`src/rtl/demux_pkg.sv`:
```
// -----------------------------------------------------------------------------
// demux_pkg
// Shared definitions for the demux12_deser receive path.
//   DEF_WIDTH  : default word width per channel
//   MAX_WIDTH  : widest word the shift helper supports
//   CH1 / CH2  : channel index constants (S=0 -> CH1, S=1 -> CH2)
//   shift_in() : one-bit shift step, MSB-first or LSB-first
// -----------------------------------------------------------------------------
package demux_pkg;

    localparam int DEF_WIDTH = 4;
    localparam int MAX_WIDTH = 16;

    localparam int CH1 = 0;
    localparam int CH2 = 1;

    // Shift one bit into the low 'width' bits of sh. Bits above 'width'
    // are forced to zero so callers can simply truncate the result.
    //   msb_first=1 : {sh[width-2:0], d}  (first bit ends up in the MSB)
    //   msb_first=0 : {d, sh[width-1:1]}  (first bit ends up in the LSB)
    function automatic logic [MAX_WIDTH-1:0] shift_in(
        input logic [MAX_WIDTH-1:0] sh,
        input logic                 d,
        input int unsigned          width,
        input logic                 msb_first
    );
        logic [MAX_WIDTH-1:0] mask;
        logic [MAX_WIDTH-1:0] masked;
        logic [MAX_WIDTH-1:0] res;
        // For width == MAX_WIDTH the shift wraps to zero and the
        // subtraction yields all ones, which is the desired mask.
        mask   = (MAX_WIDTH'(1) << width) - MAX_WIDTH'(1);
        masked = sh & mask;
        if (msb_first) begin
            res = {masked[MAX_WIDTH-2:0], d};
        end else begin
            res = (masked >> 1) | (MAX_WIDTH'(d) << (width - 1));
        end
        return res & mask;
    endfunction

endpackage

```
`src/rtl/demux12_deser_lane.sv`:
```
// -----------------------------------------------------------------------------
// deser_lane
// One channel of the deserializer: shift register, bit counter, output
// holding register and valid/ready handshake.
// Ports:
//   clk        : rising-edge clock
//   rst_n      : asynchronous active-low reset
//   clr_i      : synchronous clear of the partial word (shift reg + counter)
//   acc_i      : a bit for this channel is accepted this cycle
//   d_i        : the serial bit
//   y_ready_i  : consumer takes y_o
//   y_o        : completed word
//   y_valid_o  : y_o holds an unconsumed word
//   last_o     : counter sits at WIDTH-1 (next accepted bit completes)
//   busy_o     : partial word pending (counter non-zero)
// -----------------------------------------------------------------------------
module deser_lane
    import demux_pkg::*;
#(
    parameter int WIDTH     = DEF_WIDTH,
    parameter bit MSB_FIRST = 1'b1
) (
    input  logic             clk,
    input  logic             rst_n,
    input  logic             clr_i,
    input  logic             acc_i,
    input  logic             d_i,
    input  logic             y_ready_i,
    output logic [WIDTH-1:0] y_o,
    output logic             y_valid_o,
    output logic             last_o,
    output logic             busy_o
);

    localparam int CW = $clog2(WIDTH);
    localparam logic [CW-1:0] LAST = CW'(WIDTH - 1);

    logic [WIDTH-1:0]     sh_q, sh_d;
    logic [CW-1:0]        cnt_q, cnt_d;
    logic [WIDTH-1:0]     y_q, y_d;
    logic                 valid_q, valid_d;
    logic [MAX_WIDTH-1:0] sh_full;
    logic [WIDTH-1:0]     sh_shift;

    assign sh_full  = shift_in(MAX_WIDTH'(sh_q), d_i, WIDTH, MSB_FIRST);
    assign sh_shift = sh_full[WIDTH-1:0];

    always_comb begin
        sh_d    = sh_q;
        cnt_d   = cnt_q;
        y_d     = y_q;
        valid_d = valid_q;

        // Consumption first; a completion on the same edge overrides it
        // below so back-to-back words see no bubble.
        if (valid_q && y_ready_i) begin
            valid_d = 1'b0;
        end

        if (clr_i) begin
            sh_d  = '0;
            cnt_d = '0;
        end else if (acc_i) begin
            sh_d = sh_shift;
            if (cnt_q == LAST) begin
                y_d     = sh_shift;
                valid_d = 1'b1;
                cnt_d   = '0;
            end else begin
                cnt_d = cnt_q + CW'(1);
            end
        end
    end

    always_ff @(posedge clk or negedge rst_n) begin
        if (!rst_n) begin
            sh_q    <= '0;
            cnt_q   <= '0;
            y_q     <= '0;
            valid_q <= 1'b0;
        end else begin
            sh_q    <= sh_d;
            cnt_q   <= cnt_d;
            y_q     <= y_d;
            valid_q <= valid_d;
        end
    end

    assign y_o       = y_q;
    assign y_valid_o = valid_q;
    assign last_o    = (cnt_q == LAST);
    assign busy_o    = (cnt_q != '0);

endmodule

```
`src/rtl/demux12_deser.sv`:
```
// -----------------------------------------------------------------------------
// demux12_deser
// Receive end of the 2:1 mux path: steers each serial bit to channel 1
// (S=0) or channel 2 (S=1), assembles WIDTH-bit words per channel and
// presents them on independent valid/ready ports.
// Ports:
//   clk, rst_n         : clock, asynchronous active-low reset
//   D, S, in_valid     : serial bit, channel select, qualifier
//   in_ready           : bit accepted this cycle (combinational)
//   sync               : synchronous clear of partial words, drops D
//   Y1/Y1_valid/Y1_ready : channel 1 word port
//   Y2/Y2_valid/Y2_ready : channel 2 word port
//   ovf                : sticky, sync arrived while a partial word pending
// -----------------------------------------------------------------------------
module demux12_deser
    import demux_pkg::*;
#(
    parameter int WIDTH     = DEF_WIDTH,
    parameter bit MSB_FIRST = 1'b1
) (
    input  logic             clk,
    input  logic             rst_n,
    input  logic             D,
    input  logic             S,
    input  logic             in_valid,
    output logic             in_ready,
    input  logic             sync,
    output logic [WIDTH-1:0] Y1,
    output logic             Y1_valid,
    input  logic             Y1_ready,
    output logic [WIDTH-1:0] Y2,
    output logic             Y2_valid,
    input  logic             Y2_ready,
    output logic             ovf
);

    logic [1:0]            acc;
    logic [1:0]            y_ready;
    logic [1:0]            y_valid;
    logic [1:0]            last;
    logic [1:0]            busy;
    logic [1:0][WIDTH-1:0] lane_y;
    logic                  accept;
    logic                  ovf_q, ovf_d;

    assign y_ready[CH1] = Y1_ready;
    assign y_ready[CH2] = Y2_ready;

    // Only a bit that would complete a word into a still-occupied,
    // not-draining holding register is stalled; the other channel and
    // non-completing bits always pass.
    assign in_ready = !sync && !(last[S] && y_valid[S] && !y_ready[S]);
    assign accept   = in_valid && in_ready;

    genvar gi;
    generate
        for (gi = 0; gi < 2; gi++) begin : g_lane
            assign acc[gi] = accept && (S == 1'(gi));

            deser_lane #(
                .WIDTH     (WIDTH),
                .MSB_FIRST (MSB_FIRST)
            ) u_lane (
                .clk       (clk),
                .rst_n     (rst_n),
                .clr_i     (sync),
                .acc_i     (acc[gi]),
                .d_i       (D),
                .y_ready_i (y_ready[gi]),
                .y_o       (lane_y[gi]),
                .y_valid_o (y_valid[gi]),
                .last_o    (last[gi]),
                .busy_o    (busy[gi])
            );
        end
    endgenerate

    assign ovf_d = ovf_q || (sync && (busy != 2'b00));

    always_ff @(posedge clk or negedge rst_n) begin
        if (!rst_n) begin
            ovf_q <= 1'b0;
        end else begin
            ovf_q <= ovf_d;
        end
    end

    assign Y1       = lane_y[CH1];
    assign Y1_valid = y_valid[CH1];
    assign Y2       = lane_y[CH2];
    assign Y2_valid = y_valid[CH2];
    assign ovf      = ovf_q;

endmodule

```
`config.mk`:
```
export PLATFORM = ihp-sg13g2
export DESIGN_NAME = demux12_deser
export DESIGN_NICKNAME = d
export VERILOG_FILES = /design/src/rtl/demux_pkg.sv /design/src/rtl/demux12_deser_lane.sv /design/src/rtl/demux12_deser.sv
export SDC_FILE = /design/constraint.sdc
export NUM_CORES = 1
export LEC_CHECK = 0
export BUFFER_PORTS_ARGS = -buffer_cell sg13g2_buf_2
export CORE_AREA = 22 22 85 88
export CTS_CLUSTER_DIAMETER = 50
export DETAILED_ROUTE_END_ITERATION = 7
export DIE_AREA = 0 0 107 110
export GPL_ROUTABILITY_DRIVEN = 0
export PLACE_DENSITY = 0.63
export SETUP_SLACK_MARGIN = 0.02
export SYNTH_ARGS = -nofsm -noshare
export SYNTH_HDL_FRONTEND = slang
export SYNTH_HIERARCHICAL = 1
export SYNTH_SLANG_ARGS = --single-unit
```
`constraint.sdc`:
```
create_clock -name clk -period 3.05 [get_ports clk]
set_input_delay 0.1525 -clock clk [delete_from_list [all_inputs] [get_ports clk]]
set_output_delay 0.1525 -clock clk [all_outputs]
set_load 0.03 [all_outputs]
```
### Word level (Yosys, flattened, before mapping)

Index checks and enable logic that the tools add are counted.

| word-level totals | value |
|---|---|
| output and inout port bits | 12 |
| logic and storage cells | 60 |
| register bits | 21 |
| input bits | 8 |

| operators by class | value |
|---|---|
| reductions and logical operators | 20 |
| add/sub/neg operators | 2 |
| bitwise logic cells | 2 |
| $lt $le $gt $ge | 1 |
| mux-type cells | 24 |
| eq/ne operators | 2 |

Operators by type and width:

| operator | number |
|---|---|
| 2-to-1 mux 1 bit | 14 |
| 2-to-1 mux 2 bit | 6 |
| 2-to-1 mux 3 bit | 4 |
| nonzero test 2 bit | 5 |
| logical AND 1 bit | 9 |
| AND reduction 3 bit | 2 |
| adder 2 x 1 -> 2 bit, second input constant | 2 |
| == test 2 bit, second input constant | 2 |
| logical NOT 1 bit | 3 |
| less-than comparator 1 x 2 -> 1 bit, second input constant | 1 |
| inverter 1 bit | 2 |
| logical OR 1 bit | 1 |

### Depth between registers and ports, before layout

Gate-level depths: netlist of the first run.

| logic depth | value |
|---|---|
| depth in word-level cells | 11 |
| depth in mapped cells | 7 |
| gate-level depth less buffers | 6 |

### Cells and area by module

The synthesis of the first run kept the hierarchy.

By module, submodules not included:

| module | area an instance (µm²) | cells each | times used | seq. area each (µm²) |
|---|---|---|---|---|
| deser_lane | 771.1 | 35 | 2 | 489.9 |
| demux12_deser | 176.0 | 14 | 1 | 49.0 |

### Worst setup path before layout of the first run

OpenSTA, ideal clock, no wires.

| timing path | value |
|---|---|
| kind | reg2reg |
| start point | reg g_lane[1].u_lane.cnt_q[0] |
| end point | reg g_lane[1].u_lane.y_q[0] |
| arrival time | 1024 ps |
| data required time | 2928 ps |
| stages on the path, launching flop included | 8 |
| clock period less this slack | 1146 ps |
| path slack | 1904 ps |
| path buffers | 1 |
| library setup time | 122 ps |
| cell sequence | dfrbpq_1 > and2_2 > nor2b_1 > a21oi_1 > nor2b_1 > and2_2 > buf_8 > mux2_1 |

| on the way | value |
|---|---|
| word-level cells in the longest chain between the ends | 10 |

Ends and longest elaborated chain:

| what | line | text |
|---|---|---|
| start, declared | demux12_deser_lane.sv:39 | `logic [CW-1:0] cnt_q, cnt_d;` |
| start signal, assigned | demux12_deser_lane.sv:83 | `cnt_q <= cnt_d;` |
| == test 2 bit | demux12_deser_lane.sv:91 | `assign last_o = (cnt_q == LAST);` |
| via last[1] | demux12_deser.sv:40 | `logic [1:0] last;` |
| 2-to-1 mux 1 bit (not written as such) (2 in a row) | demux12_deser.sv:52 | `assign in_ready = !sync && !(last[S] && y_valid[S] && !y_ready[S]);` |
| logical AND 1 bit (2 in a row) | demux12_deser.sv:52 |  |
| logical NOT 1 bit | demux12_deser.sv:52 |  |
| logical AND 1 bit | demux12_deser.sv:52 |  |
| logical AND 1 bit | demux12_deser.sv:53 | `assign accept = in_valid && in_ready;` |
| logical AND 1 bit | demux12_deser.sv:58 | `assign acc[gi] = accept && (S == 1'(gi));` |
| via acc[1] | demux12_deser.sv:37 | `logic [1:0] acc;` |
| AND reduction 3 bit (no source line) | - |  |
| end signal, assigned | demux12_deser_lane.sv:84 | `y_q <= y_d;` |
| end, declared | demux12_deser_lane.sv:40 | `logic [WIDTH-1:0] y_q, y_d;` |

The timed path passes the listed nets, and every way through them passes these cells. The select of a mux whose other input is x is not followed.
A chain may end at the register's enable or synchronous reset.

### Final worst setup path of the first run

| timing path | value |
|---|---|
| start point | reg g_lane[0].u_lane.cnt_q[0] |
| end point | reg g_lane[0].u_lane.y_q[0] |

| on the way | value |
|---|---|
| word-level cells in the longest chain between the ends | 10 |

Ends and longest elaborated chain:

| what | line |
|---|---|
| start, declared | demux12_deser_lane.sv:39 |
| start signal, assigned | demux12_deser_lane.sv:83 |
| == test 2 bit | demux12_deser_lane.sv:91 |
| via last[0] | demux12_deser.sv:40 |
| 2-to-1 mux 1 bit (not written as such) (2 in a row) | demux12_deser.sv:52 |
| logical AND 1 bit (2 in a row) | demux12_deser.sv:52 |
| logical NOT 1 bit | demux12_deser.sv:52 |
| logical AND 1 bit | demux12_deser.sv:52 |
| logical AND 1 bit | demux12_deser.sv:53 |
| logical AND 1 bit | demux12_deser.sv:58 |
| via acc[0] | demux12_deser.sv:37 |
| AND reduction 3 bit (no source line) | - |
| end signal, assigned | demux12_deser_lane.sv:84 |
| end, declared | demux12_deser_lane.sv:40 |

The timed path passes the listed nets, and every way through them passes these cells. The select of a mux whose other input is x is not followed.

==> results of run 1 <==
how the worst max path moves through the flow:
| stage | start | end | slack [ps] |
|---|---|---|---|
| after CTS | g_lane[0].u_lane/cnt_q[0]$_DFFE_PN0P_ | g_lane[0].u_lane/y_o[0]$_DFFE_PN0P_ | 1950 |
| after global placement | sync | g_lane[1].u_lane/y_o[2]$_DFFE_PN0P_ | 1960 |
| after floorplan | g_lane[1].u_lane/cnt_q[0]$_DFFE_PN0P_ | g_lane[1].u_lane/y_o[0]$_DFFE_PN0P_ | 1900 |
| after global routing | g_lane[0].u_lane/cnt_q[0]$_DFFE_PN0P_ | g_lane[0].u_lane/cnt_q[1]$_DFFE_PN0P_ | 1870 |
| final | g_lane[0].u_lane/cnt_q[0]$_DFFE_PN0P_ | g_lane[0].u_lane/y_o[0]$_DFFE_PN0P_ | 1950 |
| after detailed placement | sync | g_lane[0].u_lane/y_o[3]$_DFFE_PN0P_ | 1940 |
report_power, final:
| part | total [W] | internal [W] | switching (W) |
|---|---|---|---|
| sequential | 0.000373 | 0.000371 | 0.00000171 |
| clock | 0.0000950 | 0.0000357 | 0.0000592 |
| combinational | 0.0000210 | 0.00000912 | 0.0000118 |
cells by family after synthesis:
| kind of cell | Yosys count | share of synthesized area |
|---|---|---|
| muxes | 8 | 0.0845 |
| DFF | 21 | 0.599 |
| AOI/OAI and AO/OA | 9 | 0.0507 |
| and+or+nand+nor | 38 | 0.199 |
| buffers and inverters | 4 | 0.0338 |
| xor gates and xnor gates | 4 | 0.0338 |
per-layer routing:
| layer | part of all wire | vias up | global-route usage |
|---|---|---|---|
| Metal1 | - | 354 | - |
| Metal2 | 0.54 | 294 | 0.0882 |
| Metal3 | 0.45 | 5 | 0.0573 |
| Metal4 | 0.0082 | 0 | 0 |
| Metal5 | 0 | - | 0 |
Yosys cell counts, drive strengths merged (2+ instances only):
| cell | count | area (um^2) |
|---|---|---|
| nand2b | 11 | 99.8 |
| nand2 | 8 | 58.1 |
| mux2 | 8 | 145 |
| and2 | 6 | 61.7 |
| a21oi | 7 | 63.5 |
| nand3b | 2 | 25.4 |
| xnor2 | 2 | 29.0 |
| inv | 2 | 10.9 |
| nor2b | 3 | 27.2 |
| dfrbpq | 21 | 1030 |
| nor2 | 5 | 36.3 |
| xor2 | 2 | 29.0 |
| buf | 2 | 47.2 |
| or2 | 2 | 18.1 |
registers in the layout (all words and copies together), names as in the netlist:
register and flops:
g_lane.u_lane/y_valid_o 2, g_lane.u_lane/cnt_q 4, g_lane.u_lane/sh_q 6, g_lane.u_lane/y_o 8, ovf 1
stage by stage:
| step | setup slack, ps | instances | hold WS [ps] | power [W] | instance area, um^2 |
|---|---|---|---|---|---|
| floorplan | 1900 | 84 | 205 | 0.000388 | 1720 |
| global placement | 1960 | 107 | 275 | 0.000401 | 1890 |
| detailed placement | 1940 | 107 | 285 | 0.000401 | 1890 |
| CTS | 1950 | 115 | 75.0 | 0.000492 | 1950 |
| global route | 1870 | 115 | 61.7 | 0.000503 | 1950 |
| finish | 1950 | 115 | 81.6 | 0.000489 | 1950 |
worst register-to-register path: cells and delay by family, from the launching register on:
family,cells,stage delay [ps]
AND/OR/NAND/NOR,5,600
flip-flops,1,220
multiplexers,1,180
cell type report:
cell class | instances | share of cell area
clock inverter | 3 | 0.00838
clock buffer | 5 | 0.0233
timing repair buffer | 25 | 0.111
inverter | 2 | 0.00559
sequential | 21 | 0.528
multi-input combinational | 59 | 0.324
==> flow_results.xml, run 1 <==
<?xml version="1.0" encoding="UTF-8"?>
<metrics>
  <group name="timing">
    <metric name="period_needed" unit="ps">1100</metric>
    <metric name="worst-slew-pin-transition" unit="ps">226</metric>
    <metric name="relSlewSlack" unit="">0.910</metric>
    <metric name="fin_worst_skew" unit="ps">5.26</metric>
    <metric name="achievable-frequency" unit="GHz">0.905</metric>
    <metric name="timing.final.setup_violations" unit="">0</metric>
    <metric name="fin_setup_tns" unit="ps">0</metric>
    <metric name="unrepaired_setup_endpoints_after_global_routing" unit="">false</metric>
    <metric name="fin_crit_sh" unit="">0.362</metric>
    <metric name="fanout_violations" unit="">0</metric>
    <metric name="final-hold-violation-count" unit="">0</metric>
    <metric name="timing_max_transition_violations_final" unit="">0</metric>
  </group>
  <group name="clock_tree">
    <metric name="clock_tree_from_tritoncts" unit="">done</metric>
    <metric name="clock_tree.root_cell" unit="">buf_2</metric>
    <metric name="htree_num_levels" unit="">2</metric>
    <metric name="postCtsSetupRepairBufs" unit="">0</metric>
    <metric name="post_cts.resized_instances" unit="">0</metric>
    <metric name="worst_setup_hold_path_clk_slew" unit="ps">60</metric>
    <metric name="max-clock-path-buffers" unit="">2</metric>
    <metric name="postCtsHoldBufs" unit="">0</metric>
    <metric name="numClockSinks" unit="">21</metric>
    <metric name="clock_latency" unit="ps">190</metric>
    <metric name="total_clock_buffers_created_by_cts" unit="">5</metric>
  </group>
  <group name="floorplanning">
    <metric name="die_footprint" unit="um^2">11800</metric>
    <metric name="die_w" unit="um">107</metric>
    <metric name="fp-row-count" unit="">17</metric>
    <metric name="dieHeight" unit="um">110</metric>
    <metric name="top_level_ports" unit="">20</metric>
    <metric name="floorplan.initialDensity" unit="">0.425</metric>
    <metric name="design.core.area" unit="um^2">4040</metric>
    <metric name="tapcell_count" unit="">0</metric>
  </group>
  <group name="critical_path">
    <metric name="path_depth" unit="">6</metric>
    <metric name="critical-path-max-stage-delay" unit="ps">220</metric>
    <metric name="ff2ff_setup_slack" unit="ps">1950</metric>
    <metric name="timing.critical_path.cells" unit="">and2_2, nand3b_1, and4_1, nor2b_1, and2_2, mux2_1</metric>
    <metric name="crit_top_cell" unit="">and2_2</metric>
    <metric name="worst_setup_path_end_kind" unit="">flip-flop</metric>
    <metric name="critical-path-slowest-cell" unit="">dfrbpq_1</metric>
    <metric name="critical_path_arrival" unit="ps">1190</metric>
    <metric name="worstPathBufferInverterCount" unit="">0</metric>
    <metric name="path_max_fanout" unit="">5</metric>
    <metric name="regToRegEndpoint" unit="">g_lane[0].u_lane/y_o[0]$_DFFE_PN0P_</metric>
    <metric name="cp.required" unit="ps">3130</metric>
    <metric name="critical_path_class" unit="">flip-flop to flip-flop</metric>
    <metric name="worst_setup_path_start_kind" unit="">flip-flop</metric>
    <metric name="crit-reg2reg-launch" unit="">g_lane[0].u_lane/cnt_q[0]$_DFFE_PN0P_</metric>
    <metric name="timing.reg2reg.worst_path_depth" unit="">6</metric>
    <metric name="crit_family" unit="">simple AND/OR/NAND/NOR gates</metric>
  </group>
  <group name="synth">
    <metric name="synth.cell_area" unit="um^2">1720</metric>
    <metric name="mappedNetlistNets" unit="">92</metric>
    <metric name="top_reg_cell_synth" unit="">dfrbpq_1</metric>
    <metric name="synth-seq-cells" unit="">21</metric>
    <metric name="syn-mean-instance-area" unit="um^2">20.5</metric>
    <metric name="post_synth_num_cell_types" unit="">18</metric>
    <metric name="syn-instance-count" unit="">84</metric>
    <metric name="ys_warn_count" unit="">5</metric>
    <metric name="synth.yosys.seq_area_share" unit="">0.599</metric>
  </group>
  <group name="detailed_routing">
    <metric name="metal3_wirelength" unit="mm">1.27</metric>
    <metric name="antenna_left" unit="">0</metric>
    <metric name="metal4_length" unit="um">23</metric>
    <metric name="initialDrtViolationCount" unit="">26</metric>
    <metric name="route.vias.total" unit="">653</metric>
    <metric name="post-route-drc-count" unit="">0</metric>
    <metric name="wire_per_inst" unit="um">24.5</metric>
    <metric name="finalWirelength" unit="mm">2.82</metric>
    <metric name="avgViaCountPerCell" unit="">5.68</metric>
    <metric name="first_pass_iters" unit="">4</metric>
    <metric name="wirelength_metal2" unit="mm">1.53</metric>
  </group>
  <group name="power">
    <metric name="ir_worst_vdd" unit="V">0.00133</metric>
    <metric name="cellLeakagePower" unit="nW">136</metric>
    <metric name="power_density" unit="nW/um^2">251</metric>
  </group>
  <group name="finish">
    <metric name="combined_area_of_the_multi_input_logic_cells" unit="um^2">631</metric>
    <metric name="mostFrequentLayoutCells" unit="">24 x buf_2, 21 x dfrbpq_1, 11 x nand2b_1, 8 x nand2_1, 8 x mux2_1</metric>
    <metric name="area_growth" unit="%">13.4</metric>
    <metric name="filler_cell_count" unit="">252</metric>
    <metric name="final_core_utilization" unit="">0.482</metric>
    <metric name="mostFrequentLayoutCell" unit="">buf_2</metric>
    <metric name="insertedDiodeCount" unit="">0</metric>
    <metric name="regArea" unit="um^2">1030</metric>
    <metric name="fraction_of_final_layout_cells_sized_beyond_drive_strength_1" unit="">0.243</metric>
    <metric name="fin_nets" unit="">122</metric>
  </group>
  <group name="placed_design">
    <metric name="detailedPlacementHpwl" unit="mm">2.14</metric>
    <metric name="io_buffer_count" unit="">19</metric>
  </group>
  <group name="grt">
    <metric name="grt_start_max_net_pins" unit="">9</metric>
    <metric name="initial_antenna_violation_count" unit="">0</metric>
    <metric name="grt_use_total" unit="">0.0356</metric>
    <metric name="first_global_vias" unit="">665</metric>
    <metric name="grt_first_pass_wirelength" unit="mm">4.25</metric>
    <metric name="grt_remaining_overflow" unit="">0</metric>
  </group>
  <group name="hold_path">
    <metric name="worst_hold_path.num_cells" unit="">2</metric>
    <metric name="worst_hold_path.endpoint" unit="">g_lane[0].u_lane/cnt_q[0]$_DFFE_PN0P_</metric>
    <metric name="min-delay-start" unit="">sync</metric>
    <metric name="hold_path_class" unit="">input port to flip-flop</metric>
  </group>
  <group name="run_status">
    <metric name="status" unit="">finished clean</metric>
  </group>
  <group name="run">
    <metric name="max_cap_violations" unit="">0</metric>
  </group>
</metrics>
(Power assumes the default switching activity.)
==> inputs of run 2 (changes only) <==
- ABC_AREA: default -> 1
- PLACE_DENSITY: 0.63 -> 0.65
- clock period: 3.05 -> 1.1 ns (I/O delays scaled with it)
==> run 2 against run 1 <==
  * Register-to-register slack worse by 1900 ps
  * Clock skew is 2.5 ps higher
  * Design area grew 11%
  * Critical path depth is 6 higher
  * Sequential share of layout area decreased by 5.0 points
  * Clock-buffer cell count unchanged
  * Sequential power rose to 2.8 times the previous value
==> flow_results.xml, run 2 <==
<?xml version="1.0" encoding="UTF-8"?>
<metrics>
  <group name="hold_path">
    <metric name="worst_hold_path.endpoint" unit="">g_lane[0].u_lane/y_valid_o$_DFF_PN0_</metric>
    <metric name="min-delay-start" unit="">Y1_ready</metric>
    <metric name="hold_path_class" unit="">input port to flip-flop</metric>
    <metric name="worst_hold_path.num_cells" unit="">2</metric>
  </group>
  <group name="clock_tree">
    <metric name="clock_tree.root_cell" unit="">buf_2</metric>
    <metric name="total_clock_buffers_created_by_cts" unit="">5</metric>
    <metric name="numClockSinks" unit="">21</metric>
    <metric name="clock_latency" unit="ps">200</metric>
    <metric name="clock_tree_from_tritoncts" unit="">done</metric>
    <metric name="worst_setup_hold_path_clk_slew" unit="ps">60</metric>
    <metric name="htree_num_levels" unit="">2</metric>
    <metric name="max-clock-path-buffers" unit="">2</metric>
  </group>
  <group name="timing">
    <metric name="fanout_violations" unit="">0</metric>
    <metric name="fin_crit_sh" unit="">0.995</metric>
    <metric name="relSlewSlack" unit="">0.905</metric>
    <metric name="fin_worst_skew" unit="ps">7.77</metric>
    <metric name="timing.final.setup_violations" unit="">0</metric>
    <metric name="period_needed" unit="ps">1090</metric>
    <metric name="final-hold-violation-count" unit="">0</metric>
    <metric name="achievable-frequency" unit="GHz">0.914</metric>
    <metric name="unrepaired_setup_endpoints_after_global_routing" unit="">true</metric>
    <metric name="worst-slew-pin-transition" unit="ps">238</metric>
    <metric name="worst_hold_slack" unit="ps">4.81</metric>
    <metric name="worst_slack" unit="ps">5.44</metric>
    <metric name="timing_max_transition_violations_final" unit="">0</metric>
  </group>
  <group name="critical_path">
    <metric name="worst_setup_path_end_kind" unit="">flip-flop</metric>
    <metric name="path_max_fanout" unit="">5</metric>
    <metric name="regToRegEndpoint" unit="">g_lane[0].u_lane/y_o[0]$_DFFE_PN0P_</metric>
    <metric name="timing.reg2reg.worst_path_depth" unit="">12</metric>
    <metric name="crit-reg2reg-launch" unit="">g_lane[1].u_lane/cnt_q[1]$_DFFE_PN0P_</metric>
    <metric name="ff2ff_setup_slack" unit="ps">5</metric>
    <metric name="critical_path_arrival" unit="ps">1180</metric>
    <metric name="critical_path_class" unit="">flip-flop to flip-flop</metric>
    <metric name="cp.required" unit="ps">1190</metric>
    <metric name="worst_setup_path_start_kind" unit="">flip-flop</metric>
  </group>
  <group name="synth">
    <metric name="synth.cell_area" unit="um^2">1780</metric>
    <metric name="synth.most_common_cell" unit="">nand2_1</metric>
    <metric name="synth-simple-area-share" unit="">0.297</metric>
    <metric name="synth-seq-cells" unit="">21</metric>
    <metric name="post_synth_main_area_contributors" unit="">dfrbpq_1 58%, nand2_1 15%, o21ai_1 5.6%, nand2_2 4.9%, inv_1 4.3%</metric>
    <metric name="synth_compound_gate_area_share" unit="">0.0562</metric>
    <metric name="netlist_top_cells_count" unit="">36 x nand2_1, 21 x dfrbpq_1, 14 x inv_1</metric>
    <metric name="synth-xor-area-share" unit="">0</metric>
    <metric name="synthDominantAreaCellType" unit="">dfrbpq_1</metric>
    <metric name="mappedNetlistNets" unit="">122</metric>
    <metric name="top_reg_cell_synth" unit="">dfrbpq_1</metric>
    <metric name="post_synth_num_cell_types" unit="">14</metric>
    <metric name="ys_warn_count" unit="">5</metric>
    <metric name="syn-mean-instance-area" unit="um^2">15.6</metric>
    <metric name="synth.yosys.seq_area_share" unit="">0.579</metric>
    <metric name="dominant_combinational_cell_family_by_area_after_synthesis" unit="">simple AND/OR/NAND/NOR gates</metric>
    <metric name="netlist.area_leader.share" unit="">0.579</metric>
    <metric name="post_synth_mux_area_share" unit="">0</metric>
    <metric name="syn-instance-count" unit="">114</metric>
  </group>
  <group name="detailed_routing">
    <metric name="initialDrtViolationCount" unit="">53</metric>
    <metric name="antenna_left" unit="">0</metric>
    <metric name="first_pass_iters" unit="">4</metric>
    <metric name="route.vias.total" unit="">784</metric>
    <metric name="wire_per_inst" unit="um">19.7</metric>
    <metric name="avgViaCountPerCell" unit="">5.16</metric>
    <metric name="post-route-drc-count" unit="">0</metric>
    <metric name="finalWirelength" unit="mm">2.99</metric>
  </group>
  <group name="finish">
    <metric name="final_cell_area" unit="um^2">2160</metric>
    <metric name="final_core_utilization" unit="">0.534</metric>
    <metric name="insertedDiodeCount" unit="">0</metric>
    <metric name="mostFrequentLayoutCell" unit="">buf_2</metric>
    <metric name="fraction_of_final_layout_cells_sized_beyond_drive_strength_1" unit="">0.401</metric>
    <metric name="mostFrequentLayoutCells" unit="">25 x buf_2, 24 x nand2_1, 20 x nand2_2, 20 x dfrbpq_1, 15 x inv_1</metric>
    <metric name="fin_nets" unit="">159</metric>
    <metric name="area_growth" unit="%">21.5</metric>
    <metric name="largest_reg_flops" unit="">8</metric>
  </group>
  <group name="floorplanning">
    <metric name="fp-row-count" unit="">17</metric>
    <metric name="top_level_ports" unit="">20</metric>
    <metric name="floorplan.initialDensity" unit="">0.440</metric>
    <metric name="dieHeight" unit="um">110</metric>
    <metric name="die_footprint" unit="um^2">11800</metric>
    <metric name="die_w" unit="um">107</metric>
    <metric name="tapcell_count" unit="">0</metric>
    <metric name="design.core.area" unit="um^2">4040</metric>
  </group>
  <group name="grt">
    <metric name="grt_first_pass_wirelength" unit="mm">4.44</metric>
    <metric name="grt_start_max_net_pins" unit="">9</metric>
    <metric name="first_global_vias" unit="">760</metric>
    <metric name="initial_antenna_violation_count" unit="">0</metric>
    <metric name="grt_use_total" unit="">0.0365</metric>
    <metric name="grt_remaining_overflow" unit="">0</metric>
  </group>
  <group name="run_status">
    <metric name="status" unit="">finished clean</metric>
  </group>
  <group name="power">
    <metric name="cellLeakagePower" unit="nW">126</metric>
    <metric name="post-layout-total-power" unit="W">0.00137</metric>
    <metric name="ir_worst_vdd" unit="V">0.00386</metric>
    <metric name="power_density" unit="nW/um^2">637</metric>
  </group>
  <group name="placed_design">
    <metric name="dp_worst_setup_slack" unit="ps">7.68</metric>
    <metric name="dpl_cell_area" unit="um^2">1990</metric>
    <metric name="io_buffer_count" unit="">19</metric>
    <metric name="detailedPlacementHpwl" unit="mm">2.15</metric>
  </group>
  <group name="run">
    <metric name="max_cap_violations" unit="">0</metric>
  </group>
</metrics>
## run 2: cell count changes after synthesis, sizes merged, moves of 3 or more
cell,previous run,this run
nand2b,11,3
a21oi,7,0
nand2,8,44
and2,6,1
nor2,5,8
o21ai,1,11
nand3,0,4
mux2,8,0
inv,2,19
## run 2: area by class of cell
class                   instances  area, um^2
fillers                       240        1880
clock inverters                 3        16.3
multi-input cells              74         679
clock buffers                   5        45.4
flip-flops and latches         21        1030
repair buffers                 30         263
inverters                      19         123
## run 2: worst max path at each step
stage,slack [ps],end,from
after global placement,40,g_lane[0].u_lane/y_o[1]$_DFFE_PN0P_,g_lane[1].u_lane/cnt_q[1]$_DFFE_PN0P_
after floorplan,120,g_lane[0].u_lane/y_o[0]$_DFFE_PN0P_,g_lane[1].u_lane/cnt_q[0]$_DFFE_PN0P_
after global routing,-80,g_lane[0].u_lane/y_o[0]$_DFFE_PN0P_,g_lane[1].u_lane/cnt_q[1]$_DFFE_PN0P_
after CTS,-10,g_lane[0].u_lane/sh_q[1]$_DFFE_PN0P_,g_lane[1].u_lane/cnt_q[1]$_DFFE_PN0P_
after detailed placement,8,g_lane[0].u_lane/y_o[1]$_DFFE_PN0P_,g_lane[1].u_lane/cnt_q[1]$_DFFE_PN0P_
final,5,g_lane[0].u_lane/y_o[0]$_DFFE_PN0P_,g_lane[1].u_lane/cnt_q[1]$_DFFE_PN0P_
## run 2: worst max-delay path, cell delays in order, from the launching register on
cell	delay [ps]
dfrbpq_2	210
nand2_2	40
inv_2	40
nand2_2	30
nor2_2	30
nor2b_2	50
nand3_1	130
nor2b_2	120
inv_2	50
nor2_2	70
nand2_2	130
nand2_2	60
nand2_1	40
## run 2: power breakdown
part	switching [W]	total, W	internal, W
clock network	0.000171	0.000271	0.0000991
logic	0.0000418	0.0000685	0.0000267
registers	0.00000455	0.00103	0.00103
total	0.000218	0.00137	0.00116
## run 2: layer usage
| metal | track usage | wire, um |
|---|---|---|
| Metal2 | 0.0952 | 1600 |
| Metal4 | 0 | 52 |
| Metal5 | 0 | 0 |
| Metal3 | 0.0551 | 1340 |
## run 2: cells by family after synthesis
logic type,after synthesis
AOI/OAI and AO/OA,11
DFF,21
and+or+nand+nor,63
buffers and inverters,19
## run 2: repair_timing
item                                    4_1_cts  5_1_grt
hold buffers                                  1        0
setup buffers                                 0        4
cloned                                        0        0
pin swaps                                     0       13
hold endpoints to repair                      1        0
endpoints found under the setup margin       16       20
resized for setup                             0       18
## run 2: per-stage QoR
step,cells,setup TNS [ps]
final,152,0
after global routing,152,-869
after CTS,148,-76.1
after detailed placement,139,0
after global placement,139,0
after floorplan,114,0
